<file path="config.mk">
export PLATFORM = asap7
export DESIGN_NAME = button_event_ctrl
export DESIGN_NICKNAME = d
export VERILOG_FILES = /design/src/rtl/button_event_ctrl.sv
export SDC_FILE = /design/constraint.sdc
export NUM_CORES = 1
export LEC_CHECK = 0
export ABC_AREA = 1
export BUFFER_PORTS_ARGS = -buffer_cell BUFx2_ASAP7_75t_R
export CELL_PAD_IN_SITES_DETAIL_PLACEMENT = 0
export CELL_PAD_IN_SITES_GLOBAL_PLACEMENT = 1
export CORE_MARGIN = 1
export CORE_UTILIZATION = 40
export CORNER = TC
export CTS_CLUSTER_SIZE = 8
export DETAILED_ROUTE_END_ITERATION = 6
export PLACE_DENSITY = 0.66
export SYNTH_ARGS = -nofsm -noshare
export SYNTH_HDL_FRONTEND = slang
export SYNTH_SLANG_ARGS = --single-unit
</file>
<file path="constraint.sdc">
# times in ps, capacitances in fF
create_clock -name clk -period 420 [get_ports clk]
set_input_delay 84 -clock clk [delete_from_list [all_inputs] [get_ports clk]]
set_output_delay 84 -clock clk [all_outputs]
set_load 2 [all_outputs]
</file>
<file path="src/rtl/button_event_ctrl.sv">
// Per-button PRESS/RELEASE/LONG/REPEAT event generator, round-robin scheduler and FWFT event FIFO.
// Define BTN_REPEAT_EN to enable periodic REPEAT events while a button is held.
module button_event_ctrl #(
  parameter int NUM_BUTTONS   = 4,
  parameter int ID_BITS       = 2,
  parameter int CNT_BITS      = 20,
  parameter int LONG_CYCLES   = 1000,
  parameter int REPEAT_CYCLES = 250,
  parameter int FIFO_DEPTH    = 4
) (
  input  logic                   clk,
  input  logic                   reset,
  input  logic [NUM_BUTTONS-1:0] btn_in,
  output logic                   evt_valid,
  input  logic                   evt_ready,
  output logic [ID_BITS-1:0]     evt_id,
  output logic [1:0]             evt_code,
  output logic                   ovf,
  input  logic                   ovf_clr
);
  localparam int PTR_BITS = $clog2(FIFO_DEPTH);
  localparam int ENT_BITS = ID_BITS + 2;
`ifdef BTN_REPEAT_EN
  localparam logic REPEAT_EN = 1'b1;
`else
  localparam logic REPEAT_EN = 1'b0;
`endif
  localparam logic [1:0] C_PRESS   = 2'd0;
  localparam logic [1:0] C_RELEASE = 2'd1;
  localparam logic [1:0] C_LONG    = 2'd2;
  localparam logic [1:0] C_REPEAT  = 2'd3;
  localparam logic [3:0] PEND_MASK = {REPEAT_EN, 3'b111};

  typedef enum logic [1:0] {IDLE = 2'd0, PRESSED = 2'd1, HELD = 2'd2} state_t;

  state_t                 state     [NUM_BUTTONS];
  state_t                 state_nxt [NUM_BUTTONS];
  logic [CNT_BITS-1:0]    cnt       [NUM_BUTTONS];
  logic [CNT_BITS-1:0]    cnt_nxt   [NUM_BUTTONS];
  logic [3:0]             pend      [NUM_BUTTONS];
  logic [3:0]             pend_set  [NUM_BUTTONS];
  logic [3:0]             pend_clr  [NUM_BUTTONS];
  logic [NUM_BUTTONS-1:0] btn_prev, rise, fall, collide;
  logic [ID_BITS-1:0]     rr_ptr, sel_id;
  logic [1:0]             sel_code;
  logic                   sel_found, push, pop, full;
  logic [ENT_BITS-1:0]    mem [FIFO_DEPTH];
  logic [PTR_BITS-1:0]    wr_ptr, rd_ptr;
  logic [PTR_BITS:0]      count;

  // Within one button, PRESS > LONG > REPEAT > RELEASE.
  function automatic logic [1:0] pick_code(input logic [3:0] p);
    if (p[C_PRESS])       pick_code = C_PRESS;
    else if (p[C_LONG])   pick_code = C_LONG;
    else if (p[C_REPEAT]) pick_code = C_REPEAT;
    else                  pick_code = C_RELEASE;
  endfunction

  assign rise = btn_in & ~btn_prev;
  assign fall = ~btn_in & btn_prev;

  always_ff @(posedge clk) begin
    btn_prev <= btn_in;
    for (int i = 0; i < NUM_BUTTONS; i++) begin
      if (reset) begin
        state[i] <= IDLE;
        cnt[i]   <= '0;
      end else begin
        state[i] <= state_nxt[i];
        cnt[i]   <= cnt_nxt[i];
      end
    end
  end

  always_comb begin
    for (int i = 0; i < NUM_BUTTONS; i++) begin
      state_nxt[i] = state[i];
      cnt_nxt[i]   = cnt[i];
      case (state[i])
        IDLE: begin
          if (rise[i]) begin
            state_nxt[i] = PRESSED;
            cnt_nxt[i]   = '0;
          end else begin
            cnt_nxt[i] = cnt[i];
          end
        end
        PRESSED: begin
          if (fall[i]) begin
            state_nxt[i] = IDLE;
          end else if (cnt[i] == CNT_BITS'(LONG_CYCLES - 1)) begin
            state_nxt[i] = HELD;
            cnt_nxt[i]   = '0;
          end else begin
            cnt_nxt[i] = cnt[i] + CNT_BITS'(1);
          end
        end
        HELD: begin
          // Without repeat support the hold counter simply stays at zero.
          if (fall[i]) begin
            state_nxt[i] = IDLE;
          end else if (!REPEAT_EN || (cnt[i] == CNT_BITS'(REPEAT_CYCLES - 1))) begin
            cnt_nxt[i] = '0;
          end else begin
            cnt_nxt[i] = cnt[i] + CNT_BITS'(1);
          end
        end
        default: begin
          state_nxt[i] = IDLE;
          cnt_nxt[i]   = '0;
        end
      endcase
    end
  end

  always_comb begin
    for (int i = 0; i < NUM_BUTTONS; i++) begin
      pend_set[i] = 4'b0000;
      case (state[i])
        IDLE:    pend_set[i][C_PRESS] = rise[i];
        PRESSED: begin
          if (fall[i])                                        pend_set[i][C_RELEASE] = 1'b1;
          else if (cnt[i] == CNT_BITS'(LONG_CYCLES - 1))      pend_set[i][C_LONG]    = 1'b1;
          else                                                pend_set[i]            = 4'b0000;
        end
        HELD: begin
          if (fall[i])                                        pend_set[i][C_RELEASE] = 1'b1;
          else if (REPEAT_EN && (cnt[i] == CNT_BITS'(REPEAT_CYCLES - 1)))
                                                              pend_set[i][C_REPEAT]  = 1'b1;
          else                                                pend_set[i]            = 4'b0000;
        end
        default: pend_set[i] = 4'b0000;
      endcase
    end
  end

  // Round-robin pick: first pending button at or above rr_ptr, then wrap to the bottom.
  always_comb begin
    sel_found = 1'b0;
    sel_id    = '0;
    sel_code  = C_PRESS;
    for (int j = 0; j < NUM_BUTTONS; j++) begin
      if (!sel_found && (j >= int'(rr_ptr)) && (pend[j] != 4'b0000)) begin
        sel_found = 1'b1;
        sel_id    = ID_BITS'(j);
        sel_code  = pick_code(pend[j]);
      end else begin
        sel_found = sel_found;
      end
    end
    for (int j = 0; j < NUM_BUTTONS; j++) begin
      if (!sel_found && (j < int'(rr_ptr)) && (pend[j] != 4'b0000)) begin
        sel_found = 1'b1;
        sel_id    = ID_BITS'(j);
        sel_code  = pick_code(pend[j]);
      end else begin
        sel_found = sel_found;
      end
    end
  end

  assign full = (count == (PTR_BITS + 1)'(FIFO_DEPTH));
  assign pop  = evt_valid & evt_ready;
  assign push = sel_found & (~full | pop);

  always_comb begin
    for (int i = 0; i < NUM_BUTTONS; i++) begin
      pend_clr[i] = 4'b0000;
      if (push && (sel_id == ID_BITS'(i))) pend_clr[i][sel_code] = 1'b1;
      else                                 pend_clr[i] = 4'b0000;
      collide[i] = |(pend_set[i] & pend[i] & ~pend_clr[i]);
    end
  end

  always_ff @(posedge clk) begin
    for (int i = 0; i < NUM_BUTTONS; i++) begin
      if (reset) pend[i] <= 4'b0000;
      else       pend[i] <= ((pend[i] & ~pend_clr[i]) | pend_set[i]) & PEND_MASK;
    end
  end

  // Scheduler pointer and sticky overflow flag (a new drop beats a clear).
  always_ff @(posedge clk) begin
    if (reset) begin
      rr_ptr <= '0;
      ovf    <= 1'b0;
    end else begin
      if (push) rr_ptr <= (int'(sel_id) == NUM_BUTTONS - 1) ? '0 : sel_id + ID_BITS'(1);
      if (|collide)     ovf <= 1'b1;
      else if (ovf_clr) ovf <= 1'b0;
    end
  end

  always_ff @(posedge clk) begin
    if (reset) begin
      wr_ptr <= '0;
      rd_ptr <= '0;
      count  <= '0;
      for (int k = 0; k < FIFO_DEPTH; k++) mem[k] <= '0;
    end else begin
      if (push) begin
        mem[wr_ptr] <= {sel_id, sel_code};
        wr_ptr      <= wr_ptr + PTR_BITS'(1);
      end
      if (pop) rd_ptr <= rd_ptr + PTR_BITS'(1);
      case ({push, pop})
        2'b10:   count <= count + (PTR_BITS + 1)'(1);
        2'b01:   count <= count - (PTR_BITS + 1)'(1);
        default: count <= count;
      endcase
    end
  end

  assign evt_valid          = (count != '0);
  assign {evt_id, evt_code} = mem[rd_ptr];
endmodule
</file>
Word-level counts from Yosys, hierarchy flattened. Memory sizes are Yosys's and may differ from the RTL's. A register that Yosys moved wholly into a read port is not among the register bits. Index checks and enable logic that the tools add are counted.

Input bits: 8. Memory bits (writable): 116. Latch bits: 0. Word-level logic and storage cells: 248. Output and inout port bits: 6. Memories kept: 4. Flip-flop bits (word level): 14. ROM bits: 0.

Memory list: cnt (words 4, width 20, read ports 4, clocked after memory_dff 0, write ports 4, RTL line 38) `logic [CNT_BITS-1:0] cnt [NUM_BUTTONS];`; mem (words 4, width 4, read ports 1, clocked after memory_dff 1, write ports 4, RTL line 47) `logic [ENT_BITS-1:0] mem [FIFO_DEPTH];`; pend (words 4, width 3, read ports 4, clocked after memory_dff 0, write ports 4, RTL line 40) `logic [3:0] pend [NUM_BUTTONS];`; state (words 4, width 2, read ports 4, clocked after memory_dff 0, write ports 4, RTL line 36) `state_t state [NUM_BUTTONS];`.

Eq/ne operators: 19. Bitwise logic cells: 40. Order comparisons: 8. Shifts and indexed selects: 0. $mul: 0. Add/subtract/negate cells: 9. Divide/modulo/power cells: 0. Reduce and logical (&&, ||, !) cells: 37. Multiplexer cells: 125.

Operators with widths (count): two-way mux 20 bit (20); case mux 20 bit (3 select lines) (4); two-way mux 2 bit (48); adder 20 x 1 -> 20 bit, second input constant (4); == test 20 x 10 -> 1 bit, second input constant (4); two-way mux 1 bit (34); AND 4 bit (6); NOT 4 bit (6); case mux 2 bit (3 select lines) (4); two-way mux 4 bit (5); logical AND 1 bit (17); AND 3 x 4 -> 4 bit (4); case mux 2 bit (2 select lines) (4); nonzero test 4 bit (4); OR reduction 16 bit (1); == test 2 x 1 -> 1 bit, second input constant (7); == test 2 bit, second input constant (7); OR 1 bit (13); AND 3 bit (4); two-way mux 3 bit (4); OR 3 bit (4); zero test 2 bit (5); adder 2 x 1 -> 2 bit, second input constant (3); zero test 1 bit (6); other kinds (16) (20).

Logic depth before layout (Yosys ltp). Gate-level depths: netlist (run 1). An unclocked memory read counts as a cell.

Depth in word-level cells: 36. Mapped depth: 15. Gate-level depth less buffers: 15.

Least setup slack after synthesis (run 1). OpenSTA, ideal clock, no wires.

Path kind: register to register. Start: register rr_ptr[1]. End: register ovf. Setup time: 21.6 ps. Required time: 398.4 ps. Arrival: 368.3 ps. Slack: 30.1 ps. Clock period less this slack: 389.9 ps. Buffers on the path: 0. Stages on the path, launching flop included: 15. Path through: DFFHQNx1 -> NAND2x1 -> AOI21x1 -> AOI211x1 -> NAND3x2 -> NOR2x2 -> OAI21x1 -> NAND2x2 -> NOR2x1 -> AO21x1 -> NOR2x1 -> NOR2x1 -> NAND2x1 -> NOR2x1 -> AOI21x1.

Longest elaborated chain between the ends: 35. Elaborated cells between the ends (all ways): 73. Classes of those cells: order compare: 8; eq/ne: 3; mux: 27; bitwise: 9; reduce/logical: 26.

RTL lines: from (decl) (RTL line 44) `logic [ID_BITS-1:0] rr_ptr, sel_id;`; from (signal assigned) (RTL line 188) `if (push) rr_ptr <= (int'(sel_id) == NUM_BUTTONS - 1) ? '0 : sel_id + ID_BITS'(1);`; >= comparator 1 x 2 -> 1 bit (RTL line 143) `if (!sel_found && (j >= int'(rr_ptr)) && (pend[j] != 4'b0000)) begin`; logical AND 1 bit (RTL line 143); two-way mux 1 bit (RTL line 143); zero test 1 bit (RTL line 143); logical AND 1 bit (2 in a row) (RTL line 143); two-way mux 1 bit (RTL line 143); zero test 1 bit (RTL line 143); logical AND 1 bit (2 in a row) (RTL line 143); [17 not listed]; logical AND 1 bit (implied by the code) (RTL line 169) `if (push && (sel_id == ID_BITS'(i))) pend_clr[i][sel_code] = 1'b1;`; two-way mux 1 bit (implied by the code) (RTL line 169); demux 1 bit (select 2 bit) (RTL line 169); two-way mux 4 bit (RTL line 169); NOT 4 bit; AND 4 bit (RTL line 171) `collide[i] = |(pend_set[i] & pend[i] & ~pend_clr[i]);`; OR reduction 16 bit * (RTL line 189) `if (|collide) ovf <= 1'b1;`; two-way mux 1 bit / nonzero test 2 bit (equally long branches); to (signal assigned) (RTL line 186) `ovf <= 1'b0;`; to (signal assigned) (RTL line 189); to (signal assigned) (RTL line 190) `else if (ovf_clr) ovf <= 1'b0;`; to (decl) (RTL line 18) `output logic ovf,`.

Mark *: on every way between the ends. The rest lies on a longest branch, timed or not. A chain may end at the register's enable or synchronous reset.

Final worst setup path (run 1). Ends and elaborated chain as after synthesis.

==> results of run 1 <==
==> how the worst max path moves through the flow <==
stage,start,to,slack [ps],depth (start not counted)
6_report,rr_ptr[1]$_SDFFE_PP0P_,ovf$_SDFFE_PP0P_,16,13
5_1_grt,rr_ptr[1]$_SDFFE_PP0P_,ovf$_SDFFE_PP0P_,-0.7,13
4_1_cts,rr_ptr[1]$_SDFFE_PP0P_,ovf$_SDFFE_PP0P_,14,14
3_5_place_dp,btn_in[0],cnt[0][18]$_SDFFE_PP0P_,16,14
3_3_place_gp,rr_ptr[1]$_SDFFE_PP0P_,ovf$_SDFFE_PP0P_,15,15
2_1_floorplan,rr_ptr[1]$_SDFFE_PP0P_,ovf$_SDFFE_PP0P_,30,14
==> cell usage after synthesis <==
library cell and count:
OR3x1_ASAP7_75t_R 19, INVx1_ASAP7_75t_R 161, NOR3x1_ASAP7_75t_R 8, AO22x1_ASAP7_75t_R 8, OA21x2_ASAP7_75t_R 45, AO32x1_ASAP7_75t_R 1, AND4x1_ASAP7_75t_R 22, XOR2x2_ASAP7_75t_R 7
NAND2x1_ASAP7_75t_R 73, NOR2x1_ASAP7_75t_R 76, NAND2x2_ASAP7_75t_R 8, DFFHQNx1_ASAP7_75t_R 132, OA211x2_ASAP7_75t_R 13, BUFx2_ASAP7_75t_R 10, BUFx6f_ASAP7_75t_R 1, NAND3x1_ASAP7_75t_R 6
AO21x1_ASAP7_75t_R 53, AND5x1_ASAP7_75t_R 8, INVx6_ASAP7_75t_R 1, AO22x2_ASAP7_75t_R 6, AOI21x1_ASAP7_75t_R 42, AOI211x1_ASAP7_75t_R 7, OR5x1_ASAP7_75t_R 1, OR2x2_ASAP7_75t_R 4
NOR2x2_ASAP7_75t_R 4, OR4x1_ASAP7_75t_R 7, AND3x1_ASAP7_75t_R 82, OAI21x1_ASAP7_75t_R 19, INVx2_ASAP7_75t_R 4, AND2x2_ASAP7_75t_R 35, OAI22x1_ASAP7_75t_R 3, OR3x2_ASAP7_75t_R 2
NAND3x2_ASAP7_75t_R 1, AND3x4_ASAP7_75t_R 2
==> routing by layer <==
layer / vias up / part of all wire [%]
M5: 0 / 1.7
M1: 2969 / -
M2: 3666 / 46
M7: - / 0
M4: 27 / 3.5
M6: 0 / 0
M3: 145 / 49
==> state kept, by name, summed over array words and instances, names as in the netlist, named ones only <==
name and cells:
rr_ptr 2, state 8, mem 16, rd_ptr 2
count 3, ovf 1, cnt 80, pend 12
btn_prev 4, wr_ptr 2
==> final cells by class <==
type	count	share of cell area, %
inverter	166	6.434
tap	118	2.989
timing repair buffer	33	2.331
clock buffer	26	4.940
clock inverter	6	0.4560
multi-input combinational	562	49.41
sequential	132	33.44
==> kinds of logic (layout without fill, tap and decap cells) <==
group / count (synthesis) / count (layout) / share of synthesized area, %
AOI/OAI and AO/OA: 197 / 197 / 20.81
xor gates and xnor gates: 7 / 7 / 1.083
buffers and inverters: 177 / 231 / 7.977
DFF: 132 / 132 / 37.14
and+or+nand+nor: 358 / 358 / 32.99
==> timing repair <==
action,in CTS,in global routing
hold endpoints to repair,0,1
hold buffers,0,1
gates resized for setup,0,1
setup endpoints to repair,0,1
setup buffers,0,1
==> power by group through the flow <==
stage,combinational (mW),sequential (mW),clock (mW)
after detailed placement,0.193,0.427,0
after floorplan,0.163,0.423,0
after CTS,0.194,0.415,0.457
final,0.193,0.415,0.450
after global placement,0.193,0.427,0
after global routing,0.204,0.415,0.469
==> through the flow <==
stage	instance area, um2	setup slack [ps]	cells	power, mW
after global routing	115.1	-0.6552	1043	1.089
final	115.1	15.90	1043	1.058
after CTS	114.9	14.35	1041	1.066
after floorplan	103.6	30.12	871	0.5867
after global placement	108.7	14.50	1009	0.6205
after detailed placement	108.7	15.72	1009	0.6201
==> results.sh, run 1 <==
export IMPL_io_buffers=13
export IMPL_placementRows=59
export IMPL_max_clock_path_buffers=2
export IMPL_die_area_um2=327.5
export IMPL_tritoncts_num_buffers=17
export IMPL_synth_area_leaders="DFFHQNx1_ASAP7_75t_R, AND3x1_ASAP7_75t_R, INVx1_ASAP7_75t_R"
export IMPL_comb_power_share_pct=18.2
export IMPL_maxCapViolations=0
export IMPL_gr_usage_m2_pct=16.33
export IMPL_clkLatencyLatePin_ps=86
export IMPL_clock_power_share_pct=42.5
export IMPL_timing_hold_worst_endpoint="btn_prev[0]$_DFF_P_"
export IMPL_initial_utilization_pct=40.56
export IMPL_slowest_stage="DFFHQNx1_ASAP7_75t_R"
export IMPL_buffer_and_inverter_count_on_the_worst_path=1
export IMPL_rrSetupSlack_ps=16
export IMPL_drt_iter0_drc=100
export IMPL_most_common_library_cell_in_the_layout_ignoring_fill_and_taps="INVx1_ASAP7_75t_R"
export IMPL_ys_warn_count=1
export IMPL_critPathCaptureType="register"
export IMPL_share_seq_of_total_power_pct=39.2
export IMPL_flop_and_latch_count_out_of_synthesis=132
export IMPL_syn_instance_count=871
export IMPL_routed_via_count=6807
export IMPL_postSynthAreaPerCell_um2=0.1190
export IMPL_reg2reg_to="ovf$_SDFFE_PP0P_"
export IMPL_routed_wirelength_um=1748
export IMPL_area_overhead_of_the_layout_relative_to_synthesis_pct=11.07
export IMPL_antenna_cells=0
export IMPL_peak_supply_drop_uv=4277
export IMPL_boundaryPins=14
export IMPL_max_stage_delay_ps=68
export IMPL_p_int_uw=765.8
export IMPL_cts_reportedPaths_clkPinSlew_ps=16
export IMPL_drt_antenna_violating_nets=0
export IMPL_m4RoutedLength_um=61
export IMPL_finalHoldWorstSlack_ps=6.499
export IMPL_min_path_type="primary input to register"
export IMPL_gpl_final_weighted_congestion=0.5329
export IMPL_grt_most_used_layer="M2"
export IMPL_synth_cell_type_count=34
export IMPL_synth_seq_area_share_pct=37.14
export IMPL_synthDominantCellAreaShare_pct=37.14
export IMPL_kind_of_cell_with_the_highest_combined_delay_on_the_critical_path="simple AND/OR/NAND/NOR gates"
export IMPL_final_setup_tns_ps=0
export IMPL_postSynthNetCount=879
export IMPL_post_synth_top_area_cell="DFFHQNx1_ASAP7_75t_R"
export IMPL_path_class="register to register"
export IMPL_route_detailed_drc=0
export IMPL_synth_area_um2=103.6
export IMPL_critPathLaunchType="register"
export IMPL_worst_reg2reg_startpoint="rr_ptr[1]$_SDFFE_PP0P_"
export IMPL_hold_path_startpoint="btn_in[0]"
export IMPL_worst_slew_pin_slew_ps=105.2
export IMPL_worstPathMaxFanout=8
export IMPL_status="completed"
export IMPL_core_um2=255.5
export IMPL_timing_hold_violations_final=0
export IMPL_worstRegToRegCells=13
export IMPL_clock_skew_ps=7.389
export IMPL_grt_first_pass_wirelength_um=2967
export IMPL_post_dr_wirelength_cell_um=1.676
export IMPL_number_of_global_route_vias_before_repair=6596
export IMPL_drive_gt1_share_pct=21.41
export IMPL_clock_root_buffer="BUFx4_ASAP7_75t_R"
export IMPL_timing_final_crit_share_pct=96.21
export IMPL_htree_num_levels=4
export IMPL_layout_filler_cells=1325
export IMPL_switching_power_uw=291.9
export IMPL_post_route_min_period_ps=404.1
export IMPL_slew_violations=0
export IMPL_headroom_to_the_max_slew_limit_pct=67.13
export IMPL_die_w_um=18.10
export IMPL_wl_m2_um=798
export IMPL_postLayoutCoreUtil_pct=45.06
export IMPL_grt_usage_pct=6.878
export IMPL_multiInputGateArea_um2=56.88
export IMPL_final_net_count=920
export IMPL_reported_leakage_power_nw=104.1
export IMPL_global_route_usage_m4_pct=1.855
export IMPL_numClockSinks=132
export IMPL_holdPathStages=1
export IMPL_tritoncts="built"
export IMPL_sequential_cell_area_um2=38.49
export IMPL_most_common_layout_cells="INVx1_ASAP7_75t_R, DFFHQNx1_ASAP7_75t_R, AND3x1_ASAP7_75t_R, NOR2x1_ASAP7_75t_R, NAND2x1_ASAP7_75t_R"
export IMPL_wl_m3_um=857
export IMPL_cell_breakdown_of_the_critical_path="NAND2x1, AOI21x1, AOI211x1, NAND3x2, NOR2x2, OAI21x1, NAND2x2, INVx6, NAND3x1, OAI21x1, OAI21x1, NOR3x1, AOI21x1"
export IMPL_grt_ovfl_total=0
export IMPL_power_density_cell_area_nw_per_um2=9189
export IMPL_wp_data_arrival_ps=471
export IMPL_y_dimension_of_the_die_um=18.10
export IMPL_final_setup_viol_count=0
export IMPL_switching_share_pct=27.59
export IMPL_critical_path_required_ps=487
export IMPL_firstDrtPassIters=3
export IMPL_crit_top_cell="OAI21x1_ASAP7_75t_R"
export IMPL_grt_max_degree=18
export IMPL_post_dp_hpwl_um=1329
export IMPL_route_detailed_vias_per_inst=6.526
export IMPL_m3_usage_pct=13.59
export IMPL_fmax_mhz=2475
Note: power is estimated with default switching activity, not from simulation.
==> inputs of run 2 (changes only) <==
--- a/config.mk
+++ b/config.mk
@@ -5,8 +5,8 @@
 export SDC_FILE = /design/constraint.sdc
 export NUM_CORES = 1
 export LEC_CHECK = 0
-export ABC_AREA = 1
 export BUFFER_PORTS_ARGS = -buffer_cell BUFx2_ASAP7_75t_R
+export CAP_MARGIN = 30
 export CELL_PAD_IN_SITES_DETAIL_PLACEMENT = 0
 export CELL_PAD_IN_SITES_GLOBAL_PLACEMENT = 1
 export CORE_MARGIN = 1
==> run 2 against run 1 <==
Net effect: clock skew shrank 1.2 ps; die area shrank 6.7%; global-route usage grew 0.13 points; first-iteration DRC count grew 28%; sequential power grew 4%; combinational power shrank 12%; worst setup slack gained 9.8 ps; utilization shrank 0.24 points; critical path type unchanged; largest cell class unchanged.
==> results.sh, run 2 <==
export IMPL_status="completed"
export IMPL_wl_m2_um=718
export IMPL_switching_share_pct=26.91
export IMPL_path_class="register to register"
export IMPL_synth_area_leaders="DFFHQNx1_ASAP7_75t_R, AND3x1_ASAP7_75t_R, NAND2x1_ASAP7_75t_R"
export IMPL_postLayoutCoreUtil_pct=44.81
export IMPL_critical_path_required_ps=490
export IMPL_rrSetupSlack_ps=26
export IMPL_synth_cell_type_count=34
export IMPL_non_filler_instance_count_after_layout=908
export IMPL_clock_power_share_pct=40.2
export IMPL_worstRegToRegCells=9
export IMPL_synthDominantCellAreaShare_pct=40.15
export IMPL_critPathLaunchType="register"
export IMPL_area_overhead_of_the_layout_relative_to_synthesis_pct=11.09
export IMPL_preCtsSetupSlack_ps=16.78
export IMPL_slew_violations=0
export IMPL_timing_hold_violations_final=0
export IMPL_share_seq_of_total_power_pct=43.0
export IMPL_drive_gt1_share_pct=28.46
export IMPL_min_path_type="primary input to register"
export IMPL_largest_reg_flops=80
export IMPL_y_dimension_of_the_die_um=17.48
export IMPL_worst_reg2reg_startpoint="cnt[0][1]$_SDFFE_PP0P_"
export IMPL_cts_post_setup_buffers_inserted=0
export IMPL_holdPathStages=1
export IMPL_reported_leakage_power_nw=101.1
export IMPL_max_flop_register="cnt"
export IMPL_htree_num_levels=4
export IMPL_timing_hold_worst_endpoint="btn_prev[3]$_DFF_P_"
export IMPL_route_detailed_drc=0
export IMPL_fmax_mhz=2536
export IMPL_numClockSinks=132
export IMPL_routed_wirelength_um=1696
export IMPL_yosys_cell_count_top_type="DFFHQNx1_ASAP7_75t_R"
export IMPL_clock_root_buffer="BUFx4_ASAP7_75t_R"
export IMPL_clock_skew_ps=6.180
export IMPL_worstPathMaxFanout=5
export IMPL_post_route_min_period_ps=394.3
export IMPL_synth_area_um2=95.88
export IMPL_post_dr_wirelength_cell_um=1.868
export IMPL_flop_and_latch_count_out_of_synthesis=132
export IMPL_wp_data_arrival_ps=464
export IMPL_postSynthAreaPerCell_um2=0.1289
export IMPL_maxCapViolations=0
export IMPL_ys_warn_count=1
export IMPL_ys_flop_type="DFFHQNx1_ASAP7_75t_R"
export IMPL_p_int_uw=736.4
export IMPL_grt_first_pass_wirelength_um=2856
export IMPL_synth_seq_area_share_pct=40.15
export IMPL_critPathCaptureType="register"
export IMPL_core_um2=237.7
export IMPL_post_dp_hpwl_um=1222
export IMPL_tritoncts="built"
export IMPL_cts_hold_buf=0
export IMPL_power_density_cell_area_nw_per_um2=9462
export IMPL_firstDrtPassIters=4
export IMPL_die_w_um=17.48
export IMPL_cts_reportedPaths_clkPinSlew_ps=16
export IMPL_max_clock_path_buffers=2
export IMPL_worst_slack_ps=25.74
export IMPL_wl_m3_um=882
export IMPL_route_detailed_vias_per_inst=7.226
export IMPL_routed_via_count=6561
export IMPL_gpl_final_weighted_congestion=0.5381
export IMPL_hold_path_startpoint="btn_in[3]"
export IMPL_grt_ovfl_total=0
export IMPL_syn_instance_count=744
export IMPL_switching_power_uw=271.2
export IMPL_synth_async_sr_flop_share_pct=0
export IMPL_peak_supply_drop_uv=3070
export IMPL_placementRows=57
export IMPL_boundaryPins=14
export IMPL_initial_utilization_pct=40.34
export IMPL_timing_final_crit_share_pct=93.87
export IMPL_number_of_global_route_vias_before_repair=6313
export IMPL_worst_slew_pin_slew_ps=138.7
export IMPL_drt_iter0_drc=128
export IMPL_reg2reg_to="cnt[0][18]$_SDFFE_PP0P_"
export IMPL_grt_setup_unrepaired="no"
export IMPL_cts_repair_resize_count=0
export IMPL_final_setup_viol_count=0
export IMPL_comb_power_share_pct=16.8
export IMPL_io_buffers=13
export IMPL_grt_max_degree=29
export IMPL_post_synth_top_area_cell="DFFHQNx1_ASAP7_75t_R"
export IMPL_postSynthNetCount=752
export IMPL_die_area_um2=305.6
export IMPL_headroom_to_the_max_slew_limit_pct=56.66
export IMPL_largest_registers="cnt x80, mem x16, pend x12"
export IMPL_final_net_count=789
export IMPL_antenna_cells=0
export IMPL_most_common_library_cell_in_the_layout_ignoring_fill_and_taps="DFFHQNx1_ASAP7_75t_R"
export IMPL_drt_antenna_violating_nets=0
export IMPL_tritoncts_num_buffers=17
export IMPL_grt_usage_pct=7.003
export IMPL_most_common_layout_cells="DFFHQNx1_ASAP7_75t_R, AND3x1_ASAP7_75t_R, NAND2x1_ASAP7_75t_R, INVx1_ASAP7_75t_R, OR3x1_ASAP7_75t_R"
export IMPL_finalHoldWorstSlack_ps=9.383
export IMPL_clkLatencyLatePin_ps=84
export IMPL_post_place_cells=876
export IMPL_m4RoutedLength_um=67
export IMPL_most_used_standard_cells_in_the_synthesized_netlist="DFFHQNx1_ASAP7_75t_R, AND3x1_ASAP7_75t_R, NAND2x1_ASAP7_75t_R, INVx1_ASAP7_75t_R, OR3x1_ASAP7_75t_R"
[run 2: cells by family (layout without fill, tap and decap cells)]
kind of cell / Yosys count / in the layout / share of synthesized area, %
fa+ha+maj: 2 / 2 / 0.2737
buf+inv: 81 / 131 / 4.471
compound gates: 152 / 152 / 17.67
xor+xnor: 17 / 17 / 2.844
flops: 132 / 132 / 40.15
simple gates: 360 / 360 / 34.60
[run 2: metal layers]
layer	track usage, %	up-vias	share of wire [%]
M7	0	-	0
M6	0	0	0
M5	1.840	0	1.7
M4	1.571	26	4.0
M3	14.80	200	52
M2	15.70	3630	42
M1	-	2705	-
[run 2: cell type report]
| type | instances | area, um2 |
|---|---|---|
| Tap cell | 114 | 3.324 |
| Fill cell | 1190 | 131.2 |
| Clock inverter | 8 | 0.7290 |
| Timing Repair Buffer | 43 | 3.630 |
| Multi-Input combinational cell | 531 | 53.10 |
| Clock buffer | 24 | 4.782 |
| Sequential cell | 132 | 38.49 |
| Inverter | 56 | 2.449 |
[run 2: through the flow]
stage	cell area (um2)	power (mW)	TNS, ps
CTS	106.5	1.014	0
detailed placement	101.0	0.6158	0
global route	106.5	1.035	0
floorplan	95.89	0.5897	-12.61
global placement	101.0	0.6142	0
finish	106.5	1.008	0
[run 2: power by group through the flow]
| stage | registers [mW] | clock network, mW | logic [mW] |
|---|---|---|---|
| floorplan | 0.438 | 0 | 0.151 |
| global placement | 0.445 | 0 | 0.169 |
| detailed placement | 0.445 | 0 | 0.170 |
| CTS | 0.434 | 0.409 | 0.171 |
| global route | 0.435 | 0.422 | 0.179 |
| finish | 0.433 | 0.405 | 0.170 |
[run 2: worst max-delay path by stage]
stage	cells past startpoint	start	to	slack, ps
4_1_cts	9	cnt[0][1]$_SDFFE_PP0P_	cnt[0][18]$_SDFFE_PP0P_	26
2_1_floorplan	9	cnt[0][0]$_SDFFE_PP0P_	cnt[0][19]$_SDFFE_PP0P_	-13
5_1_grt	9	cnt[0][1]$_SDFFE_PP0P_	cnt[0][18]$_SDFFE_PP0P_	15
3_5_place_dp	9	btn_in[3]	cnt[3][19]$_SDFFE_PP0P_	17
6_report	9	cnt[0][1]$_SDFFE_PP0P_	cnt[0][18]$_SDFFE_PP0P_	26
3_3_place_gp	9	btn_in[3]	cnt[3][19]$_SDFFE_PP0P_	21
[run 2: critical path, stage by stage, from the launching register on]
cell,delay (ps)
DFFHQNx1_ASAP7_75t_R,63
OR3x2_ASAP7_75t_R,48
OR3x1_ASAP7_75t_R,32
AO221x1_ASAP7_75t_R,35
OR5x1_ASAP7_75t_R,51
OR4x1_ASAP7_75t_R,43
BUFx3_ASAP7_75t_R,25
OR4x1_ASAP7_75t_R,44
NAND2x1_ASAP7_75t_R,13
AND3x1_ASAP7_75t_R,25
